<file path="src/rtl/serial_arithmetic_unit.sv">
// Bit-serial (SLICE bits per clock) adder/subtractor with valid/ready handshakes on both sides.
// Define SAU_FLAGS_EN to build the overflow (v) and zero (z) flag logic; otherwise both read 0.
module serial_arithmetic_unit #(
    parameter int unsigned WIDTH = 16,
    parameter int unsigned SLICE = 4
) (
    input  logic             clk,
    input  logic             rst_n,
    input  logic             in_valid,
    output logic             in_ready,
    input  logic [1:0]       sel,
    input  logic [WIDTH-1:0] a,
    input  logic [WIDTH-1:0] b,
    input  logic             ci,
    output logic             out_valid,
    input  logic             out_ready,
    output logic [WIDTH-1:0] g,
    output logic             co,
    output logic             v,
    output logic             z
);

    localparam int unsigned NSLICE = WIDTH / SLICE;
    localparam int unsigned CW     = $clog2(NSLICE);
    localparam logic [CW-1:0] LastCnt = CW'(NSLICE - 1);

    if ((WIDTH % SLICE) != 0 || NSLICE < 2) begin : g_bad_cfg
        $error("serial_arithmetic_unit: WIDTH must be a multiple of SLICE with NSLICE >= 2");
    end

    typedef enum logic [1:0] {StIdle, StRun, StDone} state_e;

    state_e           state_q, state_d;
    logic [WIDTH-1:0] a_q, b_q, res_q, res_d, g_q;
    logic [WIDTH-1:0] x_full, y_full;
    logic [1:0]       sel_q;
    logic [CW-1:0]    cnt_q, cnt_d;
    logic             carry_q, carry_d, co_q;
    logic [SLICE-1:0] x_sl, y_sl;
    logic [SLICE:0]   sum_sl;
    logic             last, accept;

    assign in_ready  = (state_q == StIdle);
    assign out_valid = (state_q == StDone);
    assign accept    = (state_q == StIdle) && in_valid;
    assign last      = (cnt_q == LastCnt);

    // Operand conditioning: the function select only inverts or masks the full-width operands.
    always_comb begin
        x_full = a_q;
        y_full = b_q;
        case (sel_q)
            2'b00:   y_full = '0;
            2'b01:   y_full = b_q;
            2'b10:   y_full = ~b_q;
            default: x_full = ~a_q;
        endcase
    end

    assign x_sl   = x_full[cnt_q*SLICE +: SLICE];
    assign y_sl   = y_full[cnt_q*SLICE +: SLICE];
    assign sum_sl = {1'b0, x_sl} + {1'b0, y_sl} + {{SLICE{1'b0}}, carry_q};

    always_comb begin
        state_d = state_q;
        cnt_d   = cnt_q;
        carry_d = carry_q;
        res_d   = res_q;
        case (state_q)
            StIdle: begin
                if (in_valid) begin
                    state_d = StRun;
                    cnt_d   = '0;
                    carry_d = ci;
                end
            end
            StRun: begin
                res_d[cnt_q*SLICE +: SLICE] = sum_sl[SLICE-1:0];
                carry_d = sum_sl[SLICE];
                cnt_d   = cnt_q + CW'(1);
                if (last) state_d = StDone;
            end
            StDone: begin
                if (out_ready) state_d = StIdle;
            end
            default: state_d = StIdle;
        endcase
    end

    always_ff @(posedge clk or negedge rst_n) begin
        if (!rst_n) begin
            state_q <= StIdle;
            cnt_q   <= '0;
            carry_q <= 1'b0;
            res_q   <= '0;
            a_q     <= '0;
            b_q     <= '0;
            sel_q   <= 2'b00;
            g_q     <= '0;
            co_q    <= 1'b0;
        end else begin
            state_q <= state_d;
            cnt_q   <= cnt_d;
            carry_q <= carry_d;
            res_q   <= res_d;
            if (accept) begin
                a_q   <= a;
                b_q   <= b;
                sel_q <= sel;
            end
            // Visible result only updates on entry to DONE, never mid-operation.
            if (state_q == StRun && last) begin
                g_q  <= res_d;
                co_q <= sum_sl[SLICE];
            end
        end
    end

    assign g  = g_q;
    assign co = co_q;

`ifdef SAU_FLAGS_EN
    logic zacc_q, v_q, z_q;
    logic slice_zero, c_msb;

    assign slice_zero = (sum_sl[SLICE-1:0] == '0);
    // Carry into the top bit recovered from the top bit's own sum.
    assign c_msb      = x_sl[SLICE-1] ^ y_sl[SLICE-1] ^ sum_sl[SLICE-1];

    always_ff @(posedge clk or negedge rst_n) begin
        if (!rst_n) begin
            zacc_q <= 1'b0;
            v_q    <= 1'b0;
            z_q    <= 1'b0;
        end else if (accept) begin
            zacc_q <= 1'b1;
        end else if (state_q == StRun) begin
            zacc_q <= zacc_q & slice_zero;
            if (last) begin
                v_q <= c_msb ^ sum_sl[SLICE];
                z_q <= zacc_q & slice_zero;
            end
        end
    end

    assign v = v_q;
    assign z = z_q;
`else
    assign v = 1'b0;
    assign z = 1'b0;
`endif

endmodule
</file>
<file path="config.mk">
export PLATFORM = ihp-sg13g2
export DESIGN_NAME = serial_arithmetic_unit
export DESIGN_NICKNAME = d
export VERILOG_FILES = /design/src/rtl/serial_arithmetic_unit.sv
export SDC_FILE = /design/constraint.sdc
export NUM_CORES = 1
export LEC_CHECK = 0
export ABC_AREA = 1
export BUFFER_PORTS_ARGS = -buffer_cell sg13g2_buf_1
export CAP_MARGIN = 20
export CORE_UTILIZATION = 42
export CTS_CLUSTER_SIZE = 7
export DETAILED_ROUTE_END_ITERATION = 12
export SLEW_MARGIN = 0
export SYNTH_ARGS = -nofsm -noshare
export SYNTH_HDL_FRONTEND = slang
export SYNTH_SLANG_ARGS = --single-unit
</file>
<file path="constraint.sdc">
create_clock -name clk -period 3.9 [get_ports clk]
set_clock_uncertainty 0.05 [all_clocks]
set_input_delay 0.78 -clock clk [delete_from_list [all_inputs] [get_ports clk]]
set_output_delay 0.78 -clock clk [all_outputs]
set_load 0.02 [all_outputs]
</file>
==> run_results.csv, run 1 <==
group,metric,value,unit
clock_tree,cts-resized-gates,0,
drt,detail_route.wl_per_cell,23.3,um
clock_tree,max-clock-path-buffers,2,
clock_tree,cts_tree,"built",
finish,area_delta_synth_final,14.7,%
clock_tree,cts-htree-levels,4,
synthesis,netlist_area,5960,um^2
synthesis,synthesis.instances,328,
floorplanning,die_h,154,um
hold_path,worst_hold_path.num_cells,2,
global_routing,grt_pass1_vias,2539,
synthesis,synth-seq-cells,68,
place,placement_setup_slack,1820,ps
floorplanning,dieArea,23700,um^2
status,status,"finished, violations left",
clock_tree,clkLatencyLatePin,330,ps
clock_tree,cts_num_sinks,68,
finish,n_antenna_cell,0,
drt,drt.antenna.violating_nets,0,
clock_tree,cts_buffers,17,
synthesis,synth_ff_type,"dfrbpq_1",
place,numPortBuffers,57,
synthesis,synth.avg_cell_area,18.2,um^2
synthesis,synthesized_area_fraction_occupied_by_ao_oa_aoi_and_oai_cells,0.0649,
floorplanning,core_area,13900,um^2
critical_path,worst_path_max_delay_cell,"dfrbpq_1",
finish,fillers,816,
synthesis,synthMuxAreaShare,0.122,
timing,layout_min_cycle_time,1970,ps
place,globalplace.congestion,0.487,
hold_path,min_path_type,"reg2reg",
timing,pins_over_their_fanout_limit,1,
critical_path,timing_worst_setup_path_type,"reg2reg",
timing,fin_crit_sh,0.505,
timing,rsz0062_at_grt,"false",
synthesis,synth_comb_area_leader,"simple AND/OR/NAND/NOR gates",
floorplanning,n_tap_cell,0,
timing,setup-tns-final,0,ps
run,drv_cap,0,
drt,drtIter0Drc,71,
finish,postLayoutCoreUtil,0.492,
synthesis,synth_xor_area_frac,0.0244,
timing,timing.hold.ws,247,ps
drt,drtPass1Iterations,4,
clock_tree,cts.repair_timing.setup_buffer_count,0,
global_routing,antenna_found_initial,0,
finish,final_layout_size_suffix_gt1_frac,0.0753,
place,post-dp-hpwl,7860,um
clock_tree,post_cts_hold_buffer_count,0,
floorplanning,starting_utilization_of_the_core_area,0.429,
clock_tree,clkTransAtPathRegs,30,ps
critical_path,worst_path_largest_cell_delay,250,ps
timing,timing.final.hold_violations,0,
critical_path,critical_path.endpoint_type,"flip-flop",
status,violations,"fanout limit",
synthesis,yosys.cell_types.count,26,
critical_path,stages_on_worst_setup_path,15,
clock_tree,root_buffer,"buf_4",
timing,finalWorstSetupSlack,1930,ps
drt,routed_wire_length,9920,um
finish,multi_input_area,2230,um^2
critical_path,timing.critical_path.fanout_max,7,
critical_path,cp.arrival,2130,ps
finish,final_nets,454,
synthesis,synth_sequential_area_ratio,0.559,
critical_path,critical_path.cell_chain,"buf_1 -> buf_1 -> nor2_2 -> inv_1 -> nor3_1 -> nor2_1 -> nand2_1 -> xnor2_1 -> nand2_1 -> nand2_2 -> nand2_2 -> nand2_2 -> xor2_1 -> nand2_1 -> nand2_1",
timing,finalSetupViolCount,0,
critical_path,worst_path_most_repeated_cell,"nand2_1",
drt,detailroute.via_count,2320,
critical_path,critical_path.n_buffers_inverters,3,
synthesis,ys.warnings.count,1,
timing,max_clock_freq,0.508,GHz
global_routing,grt_pass1_wl,15700,um
critical_path,critical_path_s_top_delay_family,"simple AND/OR/NAND/NOR gates",
global_routing,grt_start_max_net_pins,17,
floorplanning,boundary_pins,60,
critical_path,critical_path.startpoint_type,"flip-flop",
timing,final_max_slew_viol_count,0,
critical_path,critPathRequiredTime,4060,ps
timing,worst_slew_margin_rel,0.882,
drt,drt_drc_violations_left,0,
global_routing,overflow,0,
floorplanning,placementRows,31,
critical_path,worst_r2r_path_depth,15,
drt,drt-vias-per-instance,5.46,
floorplanning,chipWidth,154,um
global_routing,globalRouteTotalUtil,0.0596,
timing,worstMarginPinSlew,295,ps
synthesis,synthSimpleGateAreaFrac,0.163,
finish,register_area,3330,um^2
## worst reg2reg max path, stage by stage (launching register included)
cell	delay [ps]
dfrbpq_1	250
buf_1	190
buf_1	170
nor2_2	80
inv_1	130
nor3_1	90
nor2_1	70
nand2_1	90
xnor2_1	140
nand2_1	90
nand2_2	50
nand2_2	50
nand2_2	40
xor2_1	210
nand2_1	100
nand2_1	50
## final cells by class
cell class,count,share of cell area
tie cells,2,0.00212
repair buffers,81,0.0861
inverters,35,0.0311
flip-flops and latches,68,0.488
multi-input cells,210,0.326
clock inverters,12,0.00956
clock buffers,17,0.0574
## logic make-up after synthesis
kind of cell | after synthesis
other | 1
and+or+nand+nor | 118
DFF | 68
buffers and inverters | 49
xor gates and xnor gates | 10
muxes | 40
AOI/OAI and AO/OA | 42
## worst paths after layout
kind,from,slack [ps],end
worst max register to register,cnt_q[1]$_DFFE_PN0P_,1930,res_q[11]$_DFF_PN0_
worst min register to register,g[10]$_DFFE_PN0P_,250,g[10]$_DFFE_PN0P_
worst max-delay path,cnt_q[1]$_DFFE_PN0P_,1930,res_q[11]$_DFF_PN0_
min in group asynchronous,rst_n,710,a_q[7]$_DFFE_PN0P_
worst min-delay path,g[10]$_DFFE_PN0P_,250,g[10]$_DFFE_PN0P_
max in group asynchronous,rst_n,2180,g[13]$_DFFE_PN0P_
## registers in the layout, indices dropped and copies added (netlist names)
signal / count
co: 1
carry_q: 1
sel_q: 2
a_q: 16
cnt_q: 2
state_q: 2
g: 16
b_q: 16
res_q: 12
## synthesized netlist by cell type, drive strengths merged, types with 4 or more instances
master	count	share of area
o21ai	23	0.035
xor2	5	0.012
nand3	13	0.020
nand2	53	0.068
xnor2	5	0.012
dfrbpq	68	0.56
buf	14	0.030
inv	35	0.036
nand2b	6	0.0091
mux2	40	0.12
nor3	4	0.0061
nand4	6	0.011
nor2	32	0.042
a21oi	16	0.024
## through the flow
stage / std cells / cell area [um^2]
floorplan: 329 / 5960
CTS: 425 / 6830
detailed placement: 396 / 6370
global route: 425 / 6830
global placement: 396 / 6370
finish: 425 / 6830
## layout by cell type, fill, tap and decap left out, drive strengths merged
cell type / instances
mux2: 40
buf: 98
nor2b: 3
nor2: 32
xnor2: 5
dfrbpq: 68
tielo: 2
nand4: 6
nand2b: 6
xor2: 5
nand3: 13
a22oi: 3
nand2: 53
nor3: 4
a21oi: 16
o21ai: 23
inv: 47
nand3b: 1
## per-layer routing
layer / share of wire / track usage / wire length (um)
Metal2: 0.54 / 0.148 / 5360
Metal3: 0.45 / 0.0964 / 4420
Metal4: 0.014 / 0 / 139
Metal5: 0 / 0 / 0
Power of run 1 is not shown: default switching activity piles up to over one toggle a cycle in this logic, so the estimate is an artifact.
==> inputs of run 2 (changes only) <==
ABC_AREA = 0   (was 1)
clock period = 2.05 ns   (was 3.9 ns; I/O delays follow)
==> run_results.csv, run 2 <==
group,metric,value,unit
critical_path,cp.arrival,2020,ps
global_routing,grt_pass1_wl,16200,um
timing,rsz0062_at_grt,"false",
finish,final_layout_size_suffix_gt1_frac,0.0588,
critical_path,timing_worst_setup_path_type,"reg2reg",
synthesis,synthTopCellsByCount,"dfrbpq_1, mux2_1, nand2_1, buf_1",
floorplanning,boundary_pins,60,
global_routing,antenna_found_initial,0,
clock_tree,cts-htree-levels,4,
floorplanning,placementRows,31,
clock_tree,cts.repair_timing.setup_buffer_count,0,
drt,drt-vias-per-instance,5.97,
synthesis,synth_area_leader_cell,"dfrbpq_1",
critical_path,critical_path.startpoint_type,"flip-flop",
floorplanning,chipWidth,156,um
synthesis,synth_sequential_area_ratio,0.538,
status,status,"finished, violations left",
drt,detailroute.via_count,2333,
synthesis,synthMostInstantiatedCell,"dfrbpq_1",
global_routing,grt_pass1_vias,2597,
synthesis,ys.warnings.count,1,
synthesis,synth_ff_type,"dfrbpq_1",
synthesis,synthesis.instances,293,
timing,worstMarginPinSlew,447,ps
timing,max_clock_freq,0.536,GHz
timing,pins_over_their_fanout_limit,1,
floorplanning,die_h,156,um
drt,detail_route.wl_per_cell,25.8,um
finish,n_antenna_cell,0,
critical_path,critical_path.endpoint_type,"flip-flop",
critical_path,timing.critical_path.fanout_max,7,
floorplanning,dieArea,24500,um^2
clock_tree,clkTransAtPathRegs,30,ps
timing,fin_crit_sh,0.910,
run,drv_cap,0,
hold_path,min_path_type,"in2reg",
global_routing,overflow,0,
critical_path,timing.reg2reg.setup_slack,180,ps
synthesis,synth.avg_cell_area,21.1,um^2
clock_tree,root_buffer,"buf_4",
global_routing,grt_start_max_net_pins,17,
finish,register_area,3330,um^2
finish,final_common_cell,"buf_1",
synthesis,netlist_area,6190,um^2
place,numPortBuffers,57,
timing,worst_slew_margin_rel,0.822,
drt,routed_wire_length,10100,um
finish,layout.cells.most_common_list,"buf_1, dfrbpq_1, mux2_1",
floorplanning,n_tap_cell,0,
finish,multi_input_area,2610,um^2
synthesis,synthDominantCellAreaShare,0.538,
finish,area_delta_synth_final,15.0,%
finish,fillers,769,
timing,finalSetupViolCount,0,
finish,final_nets,420,
drt,drtPass1Iterations,4,
synthesis,synth-seq-cells,68,
synthesis,yosys.cell_types.count,27,
status,violations,"fanout limit",
timing,timing.final.hold_violations,0,
floorplanning,core_area,14200,um^2
drt,drt_drc_violations_left,0,
place,post-dp-hpwl,7880,um
clock_tree,clkLatencyLatePin,330,ps
synthesis,synth.area.top_cells,"dfrbpq_1, mux2_1, mux4_1, o21ai_1, nand2_1",
critical_path,critPathRequiredTime,2200,ps
place,globalplace.congestion,0.509,
clock_tree,cts_num_sinks,68,
clock_tree,max-clock-path-buffers,2,
drt,drtIter0Drc,145,
timing,setup-tns-final,0,ps
clock_tree,cts_buffers,17,
timing,layout_min_cycle_time,1870,ps
drt,drt.antenna.violating_nets,0,
global_routing,globalRouteTotalUtil,0.0596,
timing,final_max_slew_viol_count,0,
floorplanning,starting_utilization_of_the_core_area,0.437,
clock_tree,cts_tree,"built",
run 2: cell types whose count changed after synthesis, moves of 8 or more:
cell / change
inv_1: -22
nand3_1: -11
buf_1: +8
mux4_1: +8
mux2_1: +21
nand2_1: -29
nor2_1: -11
run 2: cells by family after synthesis:
family          share of synthesized area
flops                               0.538
compound gates                     0.0712
xor+xnor                           0.0211
buf+inv                            0.0396
simple gates                        0.101
mux                                 0.228
other cells                       0.00117
run 2: per-stage QoR:
stage	setup WS (ps)	hold WS [ps]	area [um^2]	utilization	std cells
6_report	184	213	7120	0.503	391
5_1_grt	29.0	183	7120	0.503	391
4_1_cts	163	195	7120	0.502	391
3_5_place_dp	158	226	6660	0.470	362
3_3_place_gp	226	221	6660	0.470	362
2_1_floorplan	377	231	6200	-	294
run 2: final cells by class:
class                      instances  area share
sequential                        68       0.468
multi-input combinational        194       0.366
timing repair buffer              89      0.0930
clock buffer                      17      0.0550
clock inverter                    12     0.00917
inverter                           9     0.00688
tie                                2     0.00204
run 2: final timing paths:
check                      cells past startpoint            startpoint                   to
max                                            8  cnt_q[0]$_DFFE_PN0P_   res_q[3]$_DFF_PN0_
min                                            2                 b[14]  b_q[14]$_DFFE_PN0P_
max reg2reg                                    8  cnt_q[0]$_DFFE_PN0P_   res_q[3]$_DFF_PN0_
min reg2reg                                    2        co$_DFFE_PN0P_       co$_DFFE_PN0P_
max in group asynchronous                      3                 rst_n  b_q[14]$_DFFE_PN0P_
min in group asynchronous                      1                 rst_n  a_q[10]$_DFFE_PN0P_
run 2: what timing repair did:
item,CTS,global route
hold buffers,0,0
resized for setup,0,1
endpoints found under the setup margin,0,1
run 2: layer usage:
layer,routed length (um),vias to the layer above,global-route usage
Metal2,4870,1019,0.136
Metal5,0,-,0
Metal3,5020,36,0.105
Metal1,-,1278,-
Metal4,198,0,0
run 2: critical path, cell delays in order (launching register included):
cell and delay (ps):
dfrbpq_1 230, buf_2 200, mux4_1 290, mux2_1 170, inv_1 60, a21o_1 110, nand4_1 210, a221oi_1 310
a21oi_1 110
Power of run 2 is left out for the same reason.
==> inputs of run 3 (changes only) <==
PLACE_DENSITY_LB_ADDON = 0.1   (was default)
==> run_results.csv, run 3 (synthesis gave the netlist of run 2 again) <==
group,metric,value,unit
timing,worst_slew_margin_rel,0.859,
critical_path,worst_r2r_path_depth,9,
critical_path,critical_path.startpoint_type,"flip-flop",
timing,fin_crit_sh,0.904,
drt,drtPass1Iterations,4,
clock_tree,clkLatencyLatePin,330,ps
timing,final_max_slew_viol_count,0,
floorplanning,starting_utilization_of_the_core_area,0.437,
floorplanning,chipWidth,156,um
critical_path,timing_worst_setup_path_type,"reg2reg",
clock_tree,clkTransAtPathRegs,30,ps
global_routing,grt_pass1_wl,16900,um
global_routing,overflow,0,
finish,final_layout_size_suffix_gt1_frac,0.0508,
critical_path,cp.arrival,2000,ps
clock_tree,root_buffer,"buf_4",
timing,pins_over_their_fanout_limit,1,
drt,detailroute.via_count,2366,
drt,drt.antenna.violating_nets,0,
drt,drt_drc_violations_left,0,
critical_path,critPathRequiredTime,2190,ps
clock_tree,cts.repair_timing.setup_buffer_count,0,
finish,area_delta_synth_final,15.3,%
status,violations,"fanout limit",
clock_tree,cts_num_sinks,68,
clock_tree,max-clock-path-buffers,2,
finish,layout.cells.most_common_list,"buf_1, dfrbpq_1, mux2_1",
timing,max_clock_freq,0.540,GHz
place,numPortBuffers,57,
finish,final_nets,423,
floorplanning,dieArea,24500,um^2
critical_path,critical_path.endpoint_type,"flip-flop",
finish,final_common_cell,"buf_1",
clock_tree,cts_tree,"built",
timing,rsz0062_at_grt,"false",
timing,setup-tns-final,0,ps
finish,n_antenna_cell,0,
timing,finalSetupViolCount,0,
clock_tree,cts-htree-levels,4,
run,drv_cap,0,
floorplanning,n_tap_cell,0,
critical_path,timing.rr.start,"cnt_q[0]$_DFFE_PN0P_",
floorplanning,core_area,14200,um^2
timing,worstMarginPinSlew,354,ps
floorplanning,boundary_pins,60,
hold_path,worst_hold_path.num_cells,2,
clock_tree,post_cts_hold_buffer_count,0,
clock_tree,cts_buffers,17,
timing,layout_min_cycle_time,1850,ps
critical_path,timing.critical_path.fanout_max,8,
drt,drt-vias-per-instance,6.01,
drt,routed_wire_length,10400,um
timing,timing.final.hold_violations,0,
clock_tree,cts-resized-gates,0,
global_routing,globalRouteTotalUtil,0.0626,
global_routing,grt_pass1_vias,2698,
floorplanning,die_h,156,um
critical_path,timing.reg2reg.setup_slack,200,ps
hold_path,holdPathEnd,"b_q[1]$_DFFE_PN0P_",
critical_path,worst_r2r_endpoint,"res_q[7]$_DFF_PN0_",
global_routing,grt_start_max_net_pins,17,
floorplanning,placementRows,31,
hold_path,min_path_type,"in2reg",
global_routing,antenna_found_initial,0,
drt,detail_route.wl_per_cell,26.5,um
place,post-dp-hpwl,8340,um
finish,fillers,814,
status,status,"finished, violations left",
place,globalplace.congestion,0.504,
drt,drtIter0Drc,108,
hold_path,min_from,"b[1]",
run 3: changes by cell type in the layout (fill, tap and decap cells not counted), sizes merged:
cell  change
buf       +3
run 3: how the worst max path moves through the flow:
stage	startpoint	endpoint	slack, ps	cells past startpoint
4_1_cts	cnt_q[0]$_DFFE_PN0P_	res_q[7]$_DFF_PN0_	160	9
6_report	cnt_q[0]$_DFFE_PN0P_	res_q[7]$_DFF_PN0_	200	9
3_5_place_dp	cnt_q[0]$_DFFE_PN0P_	res_q[7]$_DFF_PN0_	160	9
2_1_floorplan	cnt_q[0]$_DFFE_PN0P_	g[15]$_DFFE_PN0P_	380	8
5_1_grt	cnt_q[0]$_DFFE_PN0P_	g[15]$_DFFE_PN0P_	20	9
3_3_place_gp	cnt_q[0]$_DFFE_PN0P_	co$_DFFE_PN0P_	240	9
run 3: per-layer routing:
layer / global-route usage / part of all wire / routed length (um)
Metal2: 0.148 / 0.50 / 5180
Metal5: 0 / 0 / 0
Metal4: 0.000934 / 0.026 / 273
Metal3: 0.106 / 0.48 / 5000
run 3: cell type report:
type	count	area, um^2	area share
sequential	68	3330	0.467
multi-input combinational	194	2610	0.365
timing repair buffer	92	679	0.0950
clock buffer	17	392	0.0549
clock inverter	12	65.3	0.00915
inverter	9	49.0	0.00686
tie	2	14.5	0.00203
run 3: stage by stage:
step	worst slack (ps)	area (um^2)	utilization	cells	hold slack, ps
after floorplan	377	6200	-	294	231
after global placement	238	6680	0.471	365	222
after detailed placement	164	6680	0.471	365	225
after CTS	161	7140	0.504	394	203
after global routing	16.5	7140	0.504	394	185
final	197	7140	0.504	394	217
run 3: worst max-delay path: stages (launching register included):
cell	delay (ps)
dfrbpq_1	250
buf_4	170
mux4_1	300
buf_1	160
nand2b_1	170
mux2_1	150
nor2b_1	60
nor4_1	50
a221oi_1	240
a21oi_1	120
Power of run 3 is left out for the same reason.
